[config.mk]
export PLATFORM = ihp-sg13g2
export DESIGN_NAME = axi_fifo_rd_adapter
export DESIGN_NICKNAME = d
export VERILOG_FILES = /design/src/rtl/axi_fifo_pkg.sv /design/src/rtl/axi_fifo_rd_adapter.sv
export SDC_FILE = /design/constraint.sdc
export NUM_CORES = 1
export LEC_CHECK = 0
export BUFFER_PORTS_ARGS = -buffer_cell sg13g2_buf_2
export CORE_ASPECT_RATIO = 0.75
export CORE_MARGIN = 22
export CORE_UTILIZATION = 58
export CTS_BUF_LIST = sg13g2_buf_4 sg13g2_buf_8 sg13g2_buf_16
export DETAILED_ROUTE_END_ITERATION = 10
export PLACE_DENSITY = 0.88
export SYNTH_ARGS = -nofsm -noshare
export SYNTH_HDL_FRONTEND = slang
export SYNTH_SLANG_ARGS = --single-unit
[constraint.sdc]
create_clock -name m_clk_i -period 2.1 [get_ports m_clk_i]
set_input_delay 0.42 -clock m_clk_i [delete_from_list [all_inputs] [get_ports m_clk_i]]
set_output_delay 0.42 -clock m_clk_i [all_outputs]
set_load 0.005 [all_outputs]
[src/rtl/axi_fifo_pkg.sv]
// -----------------------------------------------------------------------------
// axi_fifo_pkg
//   Shared types and constants for the async-FIFO read-side adapter.
//   - rd_adp_state_e : occupancy FSM of the 2-entry prefetch buffer. Each
//                      state's encoding equals the number of words it holds.
//   - STATS_CNT_W    : width of the optional delivered-beat counter.
//   - occ_of()       : state -> occupancy (0..2).
// -----------------------------------------------------------------------------
package axi_fifo_pkg;

    typedef enum logic [1:0] {
        EMPTY = 2'd0,
        ONE   = 2'd1,
        TWO   = 2'd2
    } rd_adp_state_e;

    localparam int STATS_CNT_W = 32;

    function automatic logic [1:0] occ_of(input rd_adp_state_e s);
        case (s)
            ONE:     return 2'd1;
            TWO:     return 2'd2;
            default: return 2'd0;
        endcase
    endfunction

endpackage

[src/rtl/axi_fifo_rd_adapter.sv]
// -----------------------------------------------------------------------------
// axi_fifo_rd_adapter
//   Converts the async FIFO's read interface (rd_en / empty / rd_data that is
//   registered and returned one cycle after rd_en) into a valid/ready stream.
//   A 2-entry prefetch buffer (head + tail) sustains one beat per cycle and
//   never drops or duplicates a word under backpressure.
//
//   Optional feature: define AXI_FIFO_RD_ADAPTER_STATS_EN to build a 32-bit
//   wrapping count of delivered beats on beat_cnt_o; otherwise the port is
//   tied to zero. The port list is the same in both builds.
//
// Ports
//   m_clk_i         in   FIFO read-domain clock
//   m_rst_ni        in   asynchronous active-low reset (shared with the FIFO)
//   fifo_empty_i    in   FIFO empty flag
//   fifo_rd_data_i  in   FIFO read data, valid the cycle after an issued rd_en
//   fifo_rd_en_o    out  FIFO read enable
//   m_valid_o       out  output beat valid
//   m_ready_i       in   downstream ready
//   m_data_o        out  output payload (head entry)
//   beat_cnt_o      out  delivered-beat count (0 unless stats are built)
// -----------------------------------------------------------------------------
module axi_fifo_rd_adapter
    import axi_fifo_pkg::*;
#(
    parameter int DATA_WIDTH = 64
) (
    input  logic                   m_clk_i,
    input  logic                   m_rst_ni,
    input  logic                   fifo_empty_i,
    input  logic [DATA_WIDTH-1:0]  fifo_rd_data_i,
    output logic                   fifo_rd_en_o,
    output logic                   m_valid_o,
    input  logic                   m_ready_i,
    output logic [DATA_WIDTH-1:0]  m_data_o,
    output logic [STATS_CNT_W-1:0] beat_cnt_o
);

    rd_adp_state_e          r_state;
    rd_adp_state_e          w_state_nxt;
    logic                   r_inflight;   // a read was issued last cycle
    logic                   r_rst_done;   // low until the first edge after reset
    logic [DATA_WIDTH-1:0]  r_head;
    logic [DATA_WIDTH-1:0]  r_tail;

    logic                   w_pop;
    logic                   w_arr;
    logic [2:0]             w_level;      // words held plus word in flight
    logic                   w_post_zero;  // buffer is empty once this cycle's pop is taken

    assign w_arr = r_inflight;

    // -------------------------------------------------------------------------
    // State register
    // -------------------------------------------------------------------------
    // NOTE: sequential state uses non-blocking (<=) so every flop samples the
    // pre-edge values, independent of the order blocks are evaluated.
    always_ff @(posedge m_clk_i or negedge m_rst_ni) begin
        if (!m_rst_ni) begin
            r_state <= EMPTY;
        end else begin
            r_state <= w_state_nxt;
        end
    end

    // -------------------------------------------------------------------------
    // Next-state logic
    // -------------------------------------------------------------------------
    // NOTE: the default assignment up front keeps every path assigned, so no
    // latch is inferred.
    always_comb begin
        w_state_nxt = r_state;
        case (r_state)
            EMPTY: if (w_arr) w_state_nxt = ONE;
            ONE: begin
                if (w_pop && !w_arr)      w_state_nxt = EMPTY;
                else if (!w_pop && w_arr) w_state_nxt = TWO;
            end
            // pop & arr keeps TWO; !pop & arr cannot happen (issue rule).
            TWO:     if (w_pop && !w_arr) w_state_nxt = ONE;
            default: w_state_nxt = EMPTY;
        endcase
    end

    // -------------------------------------------------------------------------
    // Output logic
    // -------------------------------------------------------------------------
    // m_ready_i reaches fifo_rd_en_o combinationally on purpose: a slot freed by
    // this cycle's pop is refilled in the same cycle, which is what sustains one
    // beat per cycle with only two entries.
    always_comb begin
        m_valid_o    = (r_state != EMPTY);
        m_data_o     = r_head;
        w_pop        = m_valid_o && m_ready_i;
        w_level      = {1'b0, occ_of(r_state)} + {2'b00, r_inflight};
        // occ + inflight - pop < 2, rearranged to avoid a subtraction.
        fifo_rd_en_o = r_rst_done && !fifo_empty_i
                       && (w_level < (3'd2 + {2'b00, w_pop}));
    end

    // -------------------------------------------------------------------------
    // Prefetch buffer and read tracking
    // -------------------------------------------------------------------------
    assign w_post_zero = (r_state == EMPTY) || ((r_state == ONE) && w_pop);

    // NOTE: head/tail are reset (unusual for a datapath) because m_data_o must
    // read 0 out of reset.
    always_ff @(posedge m_clk_i or negedge m_rst_ni) begin
        if (!m_rst_ni) begin
            r_head     <= '0;
            r_tail     <= '0;
            r_inflight <= 1'b0;   // a word in flight at reset is discarded
            r_rst_done <= 1'b0;
        end else begin
            // Delays the first read by one edge after release, so rd_en is never
            // asserted while reset is still being deasserted.
            r_rst_done <= 1'b1;
            r_inflight <= fifo_rd_en_o;

            // Pop from TWO promotes the tail; an arrival in the same cycle goes
            // to the tail behind it, so order is preserved.
            if (w_pop && (r_state == TWO)) begin
                r_head <= r_tail;
            end
            if (w_arr) begin
                if (w_post_zero) r_head <= fifo_rd_data_i;
                else             r_tail <= fifo_rd_data_i;
            end
        end
    end

`ifndef SYNTHESIS
    // An arrival into a full buffer with no pop would lose a word.
    a_no_overflow: assert property (@(posedge m_clk_i) disable iff (!m_rst_ni)
        !((r_state == TWO) && !w_pop && r_inflight));
`endif

    // -------------------------------------------------------------------------
    // Optional delivered-beat counter
    // -------------------------------------------------------------------------
`ifdef AXI_FIFO_RD_ADAPTER_STATS_EN
    logic [STATS_CNT_W-1:0] r_beat_cnt;

    always_ff @(posedge m_clk_i or negedge m_rst_ni) begin
        if (!m_rst_ni) begin
            r_beat_cnt <= '0;
        end else if (w_pop) begin
            r_beat_cnt <= r_beat_cnt + STATS_CNT_W'(1);   // wraps naturally
        end
    end

    assign beat_cnt_o = r_beat_cnt;
`else
    assign beat_cnt_o = '0;
`endif

endmodule
[ihp-sg13g2_excerpts/config.mk]
# From ihp-sg13g2/config.mk (excerpt)
# A value set with ?= is a default, which the design's own settings replace.
export DONT_USE_CELLS += \
sg13g2_lgcp_1 \
sg13g2_sighold \
sg13g2_slgcp_1 \
sg13g2_dfrbp_2
export IO_PLACER_V ?= Metal2
export IO_PLACER_H ?= Metal3
export CORE_MARGIN ?= 17.5
export PLACE_DENSITY ?= 0.65
export MIN_ROUTING_LAYER    ?= Metal2
export MAX_ROUTING_LAYER    ?= Metal5
[ihp-sg13g2_excerpts/tech.lef]
# From ihp-sg13g2/lef/sg13g2_tech.lef (excerpt)
LAYER Metal2
  TYPE ROUTING ;
  DIRECTION VERTICAL ;
  PITCH 0.48 ;
  WIDTH 0.20 ;
END Metal2
LAYER Metal3
  TYPE ROUTING ;
  DIRECTION HORIZONTAL ;
  PITCH 0.42 ;
  WIDTH 0.20 ;
END Metal3
LAYER Metal4
  TYPE ROUTING ;
  DIRECTION VERTICAL ;
  PITCH 0.48 ;
  WIDTH 0.20 ;
END Metal4
LAYER Metal5
  TYPE ROUTING ;
  DIRECTION HORIZONTAL ;
  PITCH 0.42 ;
  WIDTH 0.20 ;
END Metal5
# From ihp-sg13g2/lef/sg13g2_stdcell.lef (excerpt)
SITE CoreSite
  CLASS CORE ;
  SIZE 0.48 BY 3.78 ;
END CoreSite
[ihp-sg13g2_excerpts/setRC.tcl]
# From ihp-sg13g2/setRC.tcl (excerpt)
# kohm/um and pF/um, for estimates until the routed wires are extracted.
set_layer_rc -layer Metal2 -resistance 2.53519E-03 -capacitance 1.69121E-04
set_layer_rc -layer Metal3 -resistance 1.54329E-03 -capacitance 1.82832E-04
set_layer_rc -layer Metal4 -resistance 6.31424E-04 -capacitance 1.66454E-04
set_layer_rc -layer Metal5 -resistance 6.84051E-04 -capacitance 8.57431E-05
set_wire_rc -signal -resistance 2.07259E-03 -capacitance 1.73072E-04
set_wire_rc -clock -resistance 2.48603E-03 -capacitance 1.44812E-04
[ihp-sg13g2_excerpts/cells.lib]
/* Excerpt of the cell library that the flow read, with its values unchanged. Cells: for some kinds
   of gate, the type with the most total area after synthesis of the first run. Some cells of the
   worst setup path after layout of the first run are included. Delay tables are given for some arcs
   of that path, cut to the rows and columns near its slews and loads. Other cells, attributes and
   tables are omitted. */
/* ihp-sg13g2/lib/sg13g2_stdcell_typ_1p20V_25C.lib */
library (sg13g2_stdcell_typ_1p20V_25C) {
  delay_model : table_lookup;
  capacitive_load_unit (1,pf);
  leakage_power_unit : "1pW";
  time_unit : "1ns";
  voltage_unit : "1V";
  input_threshold_pct_fall : 50;
  input_threshold_pct_rise : 50;
  nom_temperature : 25;
  nom_voltage : 1.2;
  output_threshold_pct_fall : 50;
  output_threshold_pct_rise : 50;
  slew_lower_threshold_pct_fall : 20;
  slew_lower_threshold_pct_rise : 20;
  slew_upper_threshold_pct_fall : 80;
  slew_upper_threshold_pct_rise : 80;
  operating_conditions (sg13g2_stdcell_typ_1p20V_25C) {
    process : 1;
    temperature : 25;
    voltage : 1.2;
  }
  lu_table_template (TIMING_DELAY_7x7ds1) {
    variable_1 : input_net_transition;
    variable_2 : total_output_net_capacitance;
  }
  cell (sg13g2_buf_2) {
    area : 9.072;
    pin (X) {
      direction : "output";
      function : "A";
      max_capacitance : 0.6;
      timing () {
        related_pin : "A";
        timing_sense : positive_unate;
        timing_type : combinational;
        cell_rise (TIMING_DELAY_7x7ds1) {
          index_1 ("0.0966, 0.174");
          index_2 ("0.001, 0.0468, 0.078");
          values ( \
            "0.0935084, 0.164723, 0.20844", \
            "0.117733, 0.190429, 0.234213" \
          );
        }
      }
    }
    pin (A) {
      direction : "input";
      capacitance : 0.00261926;
    }
  }
  cell (sg13g2_buf_8) {
    area : 23.5872;
    cell_leakage_power : 692.69;
    pin (X) {
      direction : "output";
      function : "A";
      max_capacitance : 2.4;
    }
    pin (A) {
      direction : "input";
      capacitance : 0.00856578;
    }
  }
  cell (sg13g2_dfrbpq_1) {
    area : 48.9888;
    cell_leakage_power : 510.516;
    pin (Q) {
      direction : "output";
      function : "IQ";
      max_capacitance : 0.3;
      timing () {
        related_pin : "CLK";
        timing_sense : non_unate;
        timing_type : rising_edge;
        cell_rise (TIMING_DELAY_7x7ds1) {
          index_1 ("0.0186, 0.0966");
          index_2 ("0.001, 0.0234");
          values ( \
            "0.156312, 0.221556", \
            "0.193883, 0.259702" \
          );
        }
      }
    }
    pin (CLK) {
      direction : "input";
      capacitance : 0.00276968;
    }
    pin (D) {
      direction : "input";
      capacitance : 0.00141962;
    }
    pin (RESET_B) {
      direction : "input";
      capacitance : 0.00508666;
    }
    ff (IQ,IQN) {
      clear : "RESET_B'";
      clocked_on : "CLK";
      next_state : "D";
    }
  }
  cell (sg13g2_mux2_1) {
    area : 18.144;
    cell_leakage_power : 246.339;
    pin (X) {
      direction : "output";
      function : "(!S*A0)+(S*A1)";
      max_capacitance : 0.3;
    }
    pin (A0) {
      direction : "input";
      capacitance : 0.00278055;
    }
    pin (A1) {
      direction : "input";
      capacitance : 0.00288461;
    }
    pin (S) {
      direction : "input";
      capacitance : 0.00505031;
    }
  }
  cell (sg13g2_nand2b_1) {
    area : 9.072;
    cell_leakage_power : 128.618;
    pin (Y) {
      direction : "output";
      function : "!(!A_N*B)";
      max_capacitance : 0.3;
      timing () {
        related_pin : "A_N";
        timing_sense : positive_unate;
        timing_type : combinational;
        cell_rise (TIMING_DELAY_7x7ds1) {
          index_1 ("0.0966, 0.174");
          index_2 ("0.001, 0.0234");
          values ( \
            "0.0854411, 0.151485", \
            "0.106475, 0.173123" \
          );
        }
      }
    }
    pin (A_N) {
      direction : "input";
      capacitance : 0.00224218;
    }
    pin (B) {
      direction : "input";
      capacitance : 0.00302537;
    }
  }
  cell (sg13g2_nor2_1) {
    area : 7.2576;
    pin (Y) {
      direction : "output";
      function : "!(A+B)";
      max_capacitance : 0.3;
      timing () {
        related_pin : "B";
        timing_sense : negative_unate;
        timing_type : combinational;
        cell_fall (TIMING_DELAY_7x7ds1) {
          index_1 ("0.0186, 0.0966");
          index_2 ("0.001, 0.0234");
          values ( \
            "0.0219387, 0.0737406", \
            "0.0431965, 0.119781" \
          );
        }
      }
    }
    pin (A) {
      direction : "input";
      capacitance : 0.00304068;
    }
    pin (B) {
      direction : "input";
      capacitance : 0.00291906;
    }
  }
  cell (sg13g2_nor4_1) {
    area : 10.8864;
    pin (Y) {
      direction : "output";
      function : "!(A+B+C+D)";
      max_capacitance : 0.3;
      timing () {
        related_pin : "C";
        timing_sense : negative_unate;
        timing_type : combinational;
        cell_rise (TIMING_DELAY_7x7ds1) {
          index_1 ("0.0186, 0.0966");
          index_2 ("0.001, 0.0234");
          values ( \
            "0.0976314, 0.364548", \
            "0.121566, 0.390387" \
          );
        }
      }
    }
    pin (A) {
      direction : "input";
      capacitance : 0.00298675;
    }
    pin (B) {
      direction : "input";
      capacitance : 0.003003;
    }
    pin (C) {
      direction : "input";
      capacitance : 0.00297233;
    }
    pin (D) {
      direction : "input";
      capacitance : 0.00283259;
    }
  }
}
---- Cells and area after synthesis of the first run, for the excerpt's cell types ----
instances and area
  library cell      count  total area (sq um)
  dfrbpq_1          132    6,466.5
  mux2_1            188    3,411.1
  buf_8             14     330.2
  nand2b_1          3      27.2
  nor4_1            1      10.9
  nor2_1            1      7.3
  other types (16)  59     743.9
  all cells         398    10,997.1

---- Slew, load and delay along the final worst setup path of the first run ----
Extracted parasitics: loads include the wires, and delays are computed at the effective capacitance, not at the whole load.
launch
  path kind ............................... flip-flop to output port
  clock arrival at the launching flip-flop .. 0.3620 ns
arcs
  library cell  arc     edges       wire delay to the input (ns)  input slew (ns)  fanout  load capacitance (pF)  cell delay (ns)  output arrival (ns)
  dfrbpq_1      CLK->Q  rise->rise  0.0000                        0.0235           6       0.0232                 0.2234           0.5854
  nand2b_1      A_N->Y  rise->rise  0.0002                        0.1004           3       0.0143                 0.1257           0.7113
  nor2_1        B->Y    rise->fall  0.0001                        0.0796           2       0.0090                 0.0639           0.7753
  nor4_1        C->Y    fall->rise  0.0001                        0.0486           2       0.0053                 0.1584           0.9337
  buf_2         A->X    rise->rise  0.0000                        0.1487           1       0.0095                 0.1232           1.0570
at the end point
  arrival ................................. 1.0571 ns
  required time ........................... 1.6800 ns
  slack ................................... 0.6229 ns

==> run_results.csv, run 1 <==
group,metric,value,unit
status,status,"finished, violations left",
status,violations,"fanout limit",
yosys,synth_ff_type,"dfrbpq_1",
floorplan,die_area,33140,um2
layout,syn_to_final_growth,23.21,%
yosys,synth_warnings,1,
layout,fill_cells,723,
timing,finalCriticalPeriod,1477,ps
worst_setup_path,reg2reg_depth,5,
timing,clock.fmax,677.0,MHz
clock_network,clk_pin_slew,20,ps
global_route,grt_pass1_wl,32.01,mm
yosys,ys_seq_area_share,58.80,%
clock_network,clock_path_buffers,3,
timing,tightestPinTransition,387.1,ps
timing,skew,11.84,ps
route,drtIter0Drc,134,
floorplan,ioPinCount,166,
placement,place_congestion,0.5710,
floorplan,start_util,59.07,%
clock_network,clock_latency,360,ps
route,routed_wl,21.23,mm
yosys,yosysTopAreaCell,"dfrbpq_1",
power,power_density,731.3,nW/um2
layout,drive_gt1_share,31.93,%
global_route,grt_antenna_before_repair,0,
worst_setup_path,arrival,1060,ps
yosys,synth.most_common_cell,"mux2_1",
global_route,grt_remaining_overflow,0,
power,switching_share,18.15,%
worst_setup_path,crit_type,"reg2out",
layout,finalNonFillerCells,617,
worst_setup_path,slowest_stage,"dfrbpq_1",
floorplan,fp.coreArea,18620,um2
clock_network,cts.sink_count,132,
power,p_clk_share,31.9,%
worst_setup_path,cp_cell_sequence,"nand2b_1 -> nor2_1 -> nor4_1 -> buf_2",
clock_network,ctsResizeCount,0,
route,vias,3637,
placement,place_inst,564,
power,ir_drop,4.901,mV
flow_run,maxCapViolCount,0,
floorplan,die_y,163.3,um
worst_setup_path,crit_path_max_incr_delay,220,ps
clock_network,ctsHoldBuffers,0,
worst_setup_path,critPathMaxFanout,6,
route,via_per_inst,5.895,
timing,finalCritPeriodShare,70.34,%
timing,whs,192.5,ps
power,p_int,0.008110,W
clock_network,cts_root_buf,"buf_8",
floorplan,row_count,31,
worst_setup_path,crit_family,"simple AND/OR/NAND/NOR gates",
timing,relSlewSlack,84.56,%
floorplan,tap_cells,0,
layout,antenna_cells,0,
route,drtPass1Iterations,4,
timing,hold_viol_final,0,
layout,finish.utilization,72.78,%
yosys,syn_area_per_cell,27.63,um2
worst_setup_path,cp.depth,4,
timing,tns,0,ps
yosys,synthTopCellsByArea,"dfrbpq_1 (59%), mux2_1 (31%), buf_8 (3.0%)",
power,power_switching,0.001799,W
clock_network,cts_max_level,5,
global_route,track_usage,8.644,%
route,wl_per_cell,34.41,um
yosys,synth_seq_cells,132,
worst_setup_path,worst_setup_path_end_kind,"primary output",
clock_network,postCtsSetupRepairBufs,0,
worst_setup_path,required,1680,ps
power,p_leak,448.8,nW
timing,drv_fanout,1,
placement,hpwl,16.22,mm
route,drcViolationCount,0,
yosys,yosysTopAreaCellShare,58.80,%
placement,port_buffers,133,
clock_network,cts_tree,"built",
clock_network,numCtsBuffers,49,
floorplan,dieWidth,203,um
layout,nNetsFinal,683,
global_route,grt_max_degree,17,
route,ant_nets,0,
power,p_comb_share,15.5,%
yosys,synthTopCellsByCount,"mux2_1 (188), dfrbpq_1 (132), buf_1 (32), buf_8 (14), buf_16 (6)",
power,design_power_total,0.009909,W
worst_setup_path,crit_buf_inv,1,
worst_setup_path,startpoint_type,"register",
timing,slew_violations,0,
power,pwr-share-seq,52.6,%
hold_path,min_path_type,"in2reg",
hold_path,holdPathStages,2,
timing,rsz0062_at_grt,"no",
yosys,synth_cell_type_count,22,
yosys,synth_area,11000,um2
yosys,synthCells,398,
global_route,grt_pass1_vias,4203,
timing,setup_violations,0,
routing by layer:
metal	vias up	GRT usage (%)	routed length, um
Metal1	1906	-	-
Metal2	1711	21.17	11470
Metal3	17	14.26	9695
Metal4	3	0	62
Metal5	-	0	5
layout by cell type (no fill, tap or decap), types with 3 or more instances in the layout:
| cell type | instances |
|---|---|
| nand2b_1 | 3 |
| inv_1 | 6 |
| buf_4 | 5 |
| buf_8 | 33 |
| dfrbpq_1 | 132 |
| buf_1 | 45 |
| tielo | 32 |
| mux2_1 | 188 |
| buf_16 | 16 |
| mux2_2 | 4 |
| buf_2 | 138 |
worst reg2reg max path, stage delays in order (launching register included):
cell and delay [ps]:
dfrbpq_1 220, nand3b_1 360, buf_2 240, buf_1 130
mux2_1 150, mux2_1 140
power by group through the flow:
stage	clock [W]	sequential [W]	combinational, W
6_report	0.00316	0.00521	0.00154
5_1_grt	0.00330	0.00529	0.00169
4_1_cts	0.00318	0.00522	0.00156
3_5_place_dp	0	0.00523	0.00153
3_3_place_gp	0	0.00518	0.00148
2_1_floorplan	0	0.00511	0.000987
stage by stage:
step	worst slack, ps	cell area (um2)
4_1_cts	601.6	13550
2_1_floorplan	971.8	11220
5_1_grt	517.4	13550
3_3_place_gp	548.7	12020
3_5_place_dp	483.4	12020
6_report	622.9	13550
layout make-up:
class                      instances  area, um2  area share (%)
tie                               33      239.5           1.768
clock buffer                      49       1504           11.10
timing repair buffer             188       1651           12.19
clock inverter                     4      21.77          0.1607
sequential                       132       6467           47.72
multi-input combinational        209       3656           26.98
inverter                           2      10.89         0.08034
registers in the layout, summed over array words and instances (netlist names):
name        cells
r_rst_done      1
r_inflight      1
r_tail         64
m_data_o       64
r_state         2
cell families (layout without fill, tap and decap cells):
logic type,after synthesis,count (layout),synth area share [%]
other,2,33,0.1320
buffers and inverters,55,243,7.820
multiplexers,192,192,31.74
AND/OR/NAND/NOR,13,13,1.138
flip-flops,132,132,58.80
AO/OA/AOI/OAI,4,4,0.3630
worst paths after layout:
path / from / endpoint / slack (ps)
min reg2reg: r_rst_done / r_inflight / 270
min in group asynchronous: m_rst_ni / m_data_o[5] / 500
max: r_state[1] / fifo_rd_en_o / 620
max reg2reg: r_state[1] / m_data_o[23] / 740
min: fifo_empty_i / r_inflight / 190
max in group asynchronous: m_rst_ni / m_data_o[9] / 1250
Note: power is estimated with default switching activity, not from simulation.
==> run 2: changes to the inputs <==
--- a/config.mk
+++ b/config.mk
@@ -8,10 +8,10 @@
 export BUFFER_PORTS_ARGS = -buffer_cell sg13g2_buf_2
 export CORE_ASPECT_RATIO = 0.75
 export CORE_MARGIN = 22
-export CORE_UTILIZATION = 58
+export CORE_UTILIZATION = 54
 export CTS_BUF_LIST = sg13g2_buf_4 sg13g2_buf_8 sg13g2_buf_16
 export DETAILED_ROUTE_END_ITERATION = 10
-export PLACE_DENSITY = 0.88
+export PLACE_DENSITY = 0.82
 export SYNTH_ARGS = -nofsm -noshare
 export SYNTH_HDL_FRONTEND = slang
 export SYNTH_SLANG_ARGS = --single-unit
==> constraint.sdc (replaced) <==
create_clock -name m_clk_i -period 1.4 [get_ports m_clk_i]
set_input_delay 0.28 -clock m_clk_i [delete_from_list [all_inputs] [get_ports m_clk_i]]
set_output_delay 0.28 -clock m_clk_i [all_outputs]
set_load 0.005 [all_outputs]
==> run 2 against run 1 <==
Net effect:
- the run still ends with fanout limit unresolved
- sequential power is 50% higher
- hold slack got worse by 140 ps
- non-clock buffer count rose by 8
- setup slack got worse by 550 ps
- critical path type unchanged
- largest cell class unchanged
- highest routed layer is now Metal4
==> run_results.csv, run 2 (synthesis gave the netlist of run 1 again) <==
group,metric,value,unit
status,status,"finished, violations left",
status,violations,"fanout limit",
timing,setup_violations,0,
floorplan,tap_cells,0,
placement,port_buffers,133,
worst_setup_path,required,1120,ps
floorplan,die_y,167.6,um
route,via_per_inst,5.870,
timing,finalCritPeriodShare,94.57,%
worst_setup_path,reg2reg_from,"r_state[0]",
route,wl_per_cell,34.66,um
clock_network,postCtsSetupRepairBufs,0,
worst_setup_path,crit_path_max_incr_delay,230,ps
global_route,grt_pass1_wl,32.23,mm
worst_setup_path,reg2reg_setup_slack,230,ps
clock_network,cts_max_level,5,
clock_network,cts_tree,"built",
worst_setup_path,worst_setup_path_end_kind,"primary output",
floorplan,start_util,55.22,%
route,vias,3669,
route,drtPass1Iterations,4,
clock_network,clock_path_buffers,3,
floorplan,fp.coreArea,19910,um2
timing,slew_violations,0,
global_route,grt_antenna_before_repair,0,
worst_setup_path,critPathMaxFanout,6,
timing,skew,14.17,ps
layout,drive_gt1_share,32.96,%
route,ant_nets,0,
worst_setup_path,arrival,1040,ps
timing,relSlewSlack,90.42,%
route,drcViolationCount,0,
timing,finalCriticalPeriod,1324,ps
layout,nNetsFinal,691,
clock_network,numCtsBuffers,49,
placement,hpwl,16.99,mm
global_route,grt_max_degree,17,
worst_setup_path,crit_family,"simple AND/OR/NAND/NOR gates",
worst_setup_path,slowest_stage,"dfrbpq_1",
timing,tns,0,ps
clock_network,clk_pin_slew,30,ps
clock_network,cts.sink_count,132,
placement,place_congestion,0.5421,
clock_network,clock_latency,370,ps
timing,drv_fanout,1,
timing,layout_setup_ws,76.03,ps
clock_network,cts_root_buf,"buf_8",
layout,layout_commonest_cell,"mux2_1",
floorplan,die_area,34990,um2
clock_network,ctsResizeCount,1,
power,ir_drop,10.44,mV
global_route,grt_pass1_vias,4270,
worst_setup_path,startpoint,"r_state[1]",
worst_setup_path,crit_type,"reg2out",
clock_network,ctsHoldBuffers,0,
route,routed_wl,21.66,mm
global_route,track_usage,8.277,%
worst_setup_path,startpoint_type,"register",
floorplan,ioPinCount,166,
power,power_density,1091,nW/um2
global_route,grt_remaining_overflow,0,
floorplan,dieWidth,208.8,um
layout,syn_to_final_growth,23.99,%
timing,hold_viol_final,0,
placement,dp_slack,116.8,ps
hold_path,min_path_type,"in2reg",
floorplan,row_count,32,
route,drtIter0Drc,104,
timing,rsz0062_at_grt,"no",
timing,tightestPinTransition,240.1,ps
worst_setup_path,cp_cell_sequence,"nand2b_1 -> nor2_1 -> nor4_2 -> buf_2",
flow_run,maxCapViolCount,0,
power,design_power_total,0.01488,W
layout,final_cell_mix,"mux2_1 (188), buf_2 (149), dfrbpq_1 (132)",
hold_path,hp-start,"fifo_empty_i",
worst_setup_path,crit_buf_inv,1,
layout,antenna_cells,0,
layout,finish.utilization,68.47,%
power,p_leak,522.6,nW
timing,clock.fmax,755.3,MHz
==> run 2: changes by cell type in the layout (fill, tap and decap cells not counted), sizes merged <==
cell / before / now
buf: 237 / 245
==> run 2: final timing paths <==
| check | endpoint | cells after the start |
|---|---|---|
| worst min register to register | r_inflight | 2 |
| worst min-delay path | r_inflight | 2 |
| min in group asynchronous | m_data_o[41] | 2 |
| max in group asynchronous | r_tail[24] | 3 |
| worst max-delay path | fifo_rd_en_o | 4 |
| worst max register to register | m_data_o[15] | 5 |
==> run 2: routing by layer <==
layer	routed length [um]	track usage [%]
Metal2	11060	18.94
Metal3	10470	14.55
Metal4	130	0
Metal5	0	0
==> run 2: power breakdown <==
| group | internal, W | total (W) | switching [W] |
|---|---|---|---|
| clock | 0.00339 | 0.00476 | 0.00137 |
| combinational | 0.00155 | 0.00231 | 0.000756 |
| sequential | 0.00724 | 0.00782 | 0.000578 |
==> run 2: layout make-up <==
class,instances,area [um2]
Inverter,2,10.89
Tie cell,33,239.5
Fill cell,832,6280
Clock inverter,4,21.77
Sequential cell,132,6467
Clock buffer,49,1504
Multi-Input combinational cell,209,3667
Timing Repair Buffer,196,1725
==> run 2: metrics by stage <==
step                      std cells  hold slack (ps)  cell area (um2)
after floorplan                 429            262.8            11220
after global placement          572            271.8            12100
after detailed placement        572            277.7            12100
after CTS                       625            44.50            13640
after global routing            625            26.61            13640
final                           625            47.65            13640
==> run 3: changes to the inputs <==
--- a/config.mk
+++ b/config.mk
@@ -7,7 +7,6 @@
 export LEC_CHECK = 0
 export BUFFER_PORTS_ARGS = -buffer_cell sg13g2_buf_2
 export CORE_ASPECT_RATIO = 0.75
-export CORE_MARGIN = 22
 export CORE_UTILIZATION = 54
 export CTS_BUF_LIST = sg13g2_buf_4 sg13g2_buf_8 sg13g2_buf_16
 export DETAILED_ROUTE_END_ITERATION = 10
==> run 3 against run 2 <==
Net effect:
- the flow still finishes with violations (fanout limit)
- via count up 0.38%
- die area decreased by 9.4%
- routed wire length decreased by 5.1%
- sequential power about the same
- clock power is essentially flat
- global-route usage grew 0.40 points
- setup slack improved by 30 ps
- flip-flop and latch count unchanged
- critical path depth is the same
- critical path type unchanged
==> run_results.csv, run 3 (synthesis gave the netlist of run 1 again) <==
group,metric,value,unit
route,vias,3683,
power,p_int,0.01218,W
power,p_clk_share,31.9,%
placement,dp_slack,135.7,ps
clock_network,ctsResizeCount,0,
clock_network,cts_tree,"built",
worst_setup_path,crit_path_max_incr_delay,230,ps
power,p_leak,526.0,nW
global_route,grt_max_degree,17,
floorplan,ioPinCount,166,
clock_network,cts_max_level,5,
placement,place_congestion,0.5491,
timing,layout_setup_ws,105.9,ps
global_route,grt_antenna_before_repair,0,
timing,slew_violations,0,
route,metal3_length,9.759,mm
global_route,grt_pass1_wl,31.36,mm
timing,relSlewSlack,90.22,%
route,ant_nets,0,
global_route,grt_remaining_overflow,0,
clock_network,clock_latency,370,ps
power,p_comb_share,15.5,%
layout,nNetsFinal,687,
power,pwr-share-seq,52.6,%
power,power_density,1089,nW/um2
worst_setup_path,startpoint_type,"register",
global_route,track_usage,8.681,%
layout,layout_commonest_cell,"mux2_1",
floorplan,fp.coreArea,19860,um2
route,drcViolationCount,0,
global_route,grt_pass1_vias,4221,
worst_setup_path,slowest_stage,"dfrbpq_1",
clock_network,cts_root_buf,"buf_8",
route,wl_metal4,107,um
route,metal2Wirelength,10.68,mm
worst_setup_path,arrival,1010,ps
floorplan,tap_cells,0,
worst_setup_path,crit_family,"simple AND/OR/NAND/NOR gates",
worst_setup_path,worst_setup_path_end_kind,"primary output",
clock_network,postCtsSetupRepairBufs,0,
status,violations,"fanout limit",
layout,syn_to_final_growth,23.96,%
route,wl_per_cell,33.11,um
timing,hold_viol_final,0,
worst_setup_path,crit_type,"reg2out",
floorplan,row_count,32,
timing,rsz0062_at_grt,"no",
clock_network,clock_path_buffers,3,
floorplan,dieWidth,199.8,um
power,switching_share,17.96,%
clock_network,ctsHoldBuffers,0,
timing,skew,7.459,ps
clock_network,numCtsBuffers,49,
timing,tightestPinTransition,245.2,ps
worst_setup_path,critPathMaxFanout,6,
route,routed_wl,20.56,mm
floorplan,die_y,158.6,um
placement,port_buffers,133,
power,power_switching,0.002667,W
timing,clock.fmax,772.7,MHz
worst_setup_path,crit_buf_inv,1,
hold_path,min_path_type,"in2reg",
timing,tns,0,ps
floorplan,die_area,31680,um2
timing,setup_violations,0,
flow_run,maxCapViolCount,0,
layout,antenna_cells,0,
worst_setup_path,cp_cell_sequence,"nand2b_1 -> nor2_1 -> nor4_2 -> buf_2",
route,drtIter0Drc,151,
route,via_per_inst,5.931,
layout,final_cell_mix,"mux2_1 (188), buf_2 (146), dfrbpq_1 (131)",
clock_network,clk_pin_slew,20,ps
status,status,"finished, violations left",
layout,drive_gt1_share,33.49,%
clock_network,cts.sink_count,132,
timing,finalCritPeriodShare,92.44,%
worst_setup_path,required,1120,ps
power,ir_drop,8.616,mV
floorplan,start_util,55.38,%
placement,hpwl,15.63,mm
timing,drv_fanout,1,
timing,finalCriticalPeriod,1294,ps
route,drtPass1Iterations,4,
## run 3: cell types whose count changed in the layout (fill, tap and decap cells not counted), sizes merged
cell	delta
buf	-4
## run 3: final timing paths
path / startpoint / to / slack [ps] / cells past startpoint
min in group asynchronous: m_rst_ni / r_tail[44] / 170 / 1
min reg2reg: r_rst_done / r_inflight / 280 / 2
min: fifo_empty_i / r_inflight / 50 / 2
max: r_state[0] / fifo_rd_en_o / 110 / 4
max in group asynchronous: m_rst_ni / m_data_o[28] / 770 / 3
max reg2reg: r_state[0] / m_data_o[8] / 230 / 5
## run 3: layer usage
layer	global-route usage, %	part of all wire [%]	up-vias
Metal5	0	0.068	-
Metal4	0	0.52	6
Metal3	14.86	47	31
Metal2	20.30	52	1748
Metal1	-	-	1898
## run 3: power by group through the flow
stage          combinational, W  sequential, W  clock [W]
4_1_cts                 0.00234        0.00782    0.00477
6_report                0.00230        0.00781    0.00474
3_3_place_gp            0.00221        0.00779          0
3_5_place_dp            0.00229        0.00784          0
5_1_grt                 0.00251        0.00795    0.00497
2_1_floorplan           0.00148        0.00766          0
## run 3: per-stage QoR
stage | area (um2) | util [%] | hold slack [ps] | cells | power [W]
after floorplan | 11220 | - | 262.8 | 429 | 0.009142
after global placement | 12090 | 60.90 | 262.0 | 568 | 0.01001
after detailed placement | 12090 | 60.90 | 270.2 | 568 | 0.01013
after CTS | 13620 | 68.59 | 50.34 | 621 | 0.01493
after global routing | 13630 | 68.65 | 30.11 | 621 | 0.01543
final | 13630 | 68.65 | 51.35 | 621 | 0.01485
## run 3: layout make-up
type	instances	area, um2
clock buffer	49	1504
clock inverter	4	21.77
fill	798	6225
inverter	2	10.89
multi-input combinational	209	3667
sequential	132	6468
tie	33	239.5
timing repair buffer	192	1720
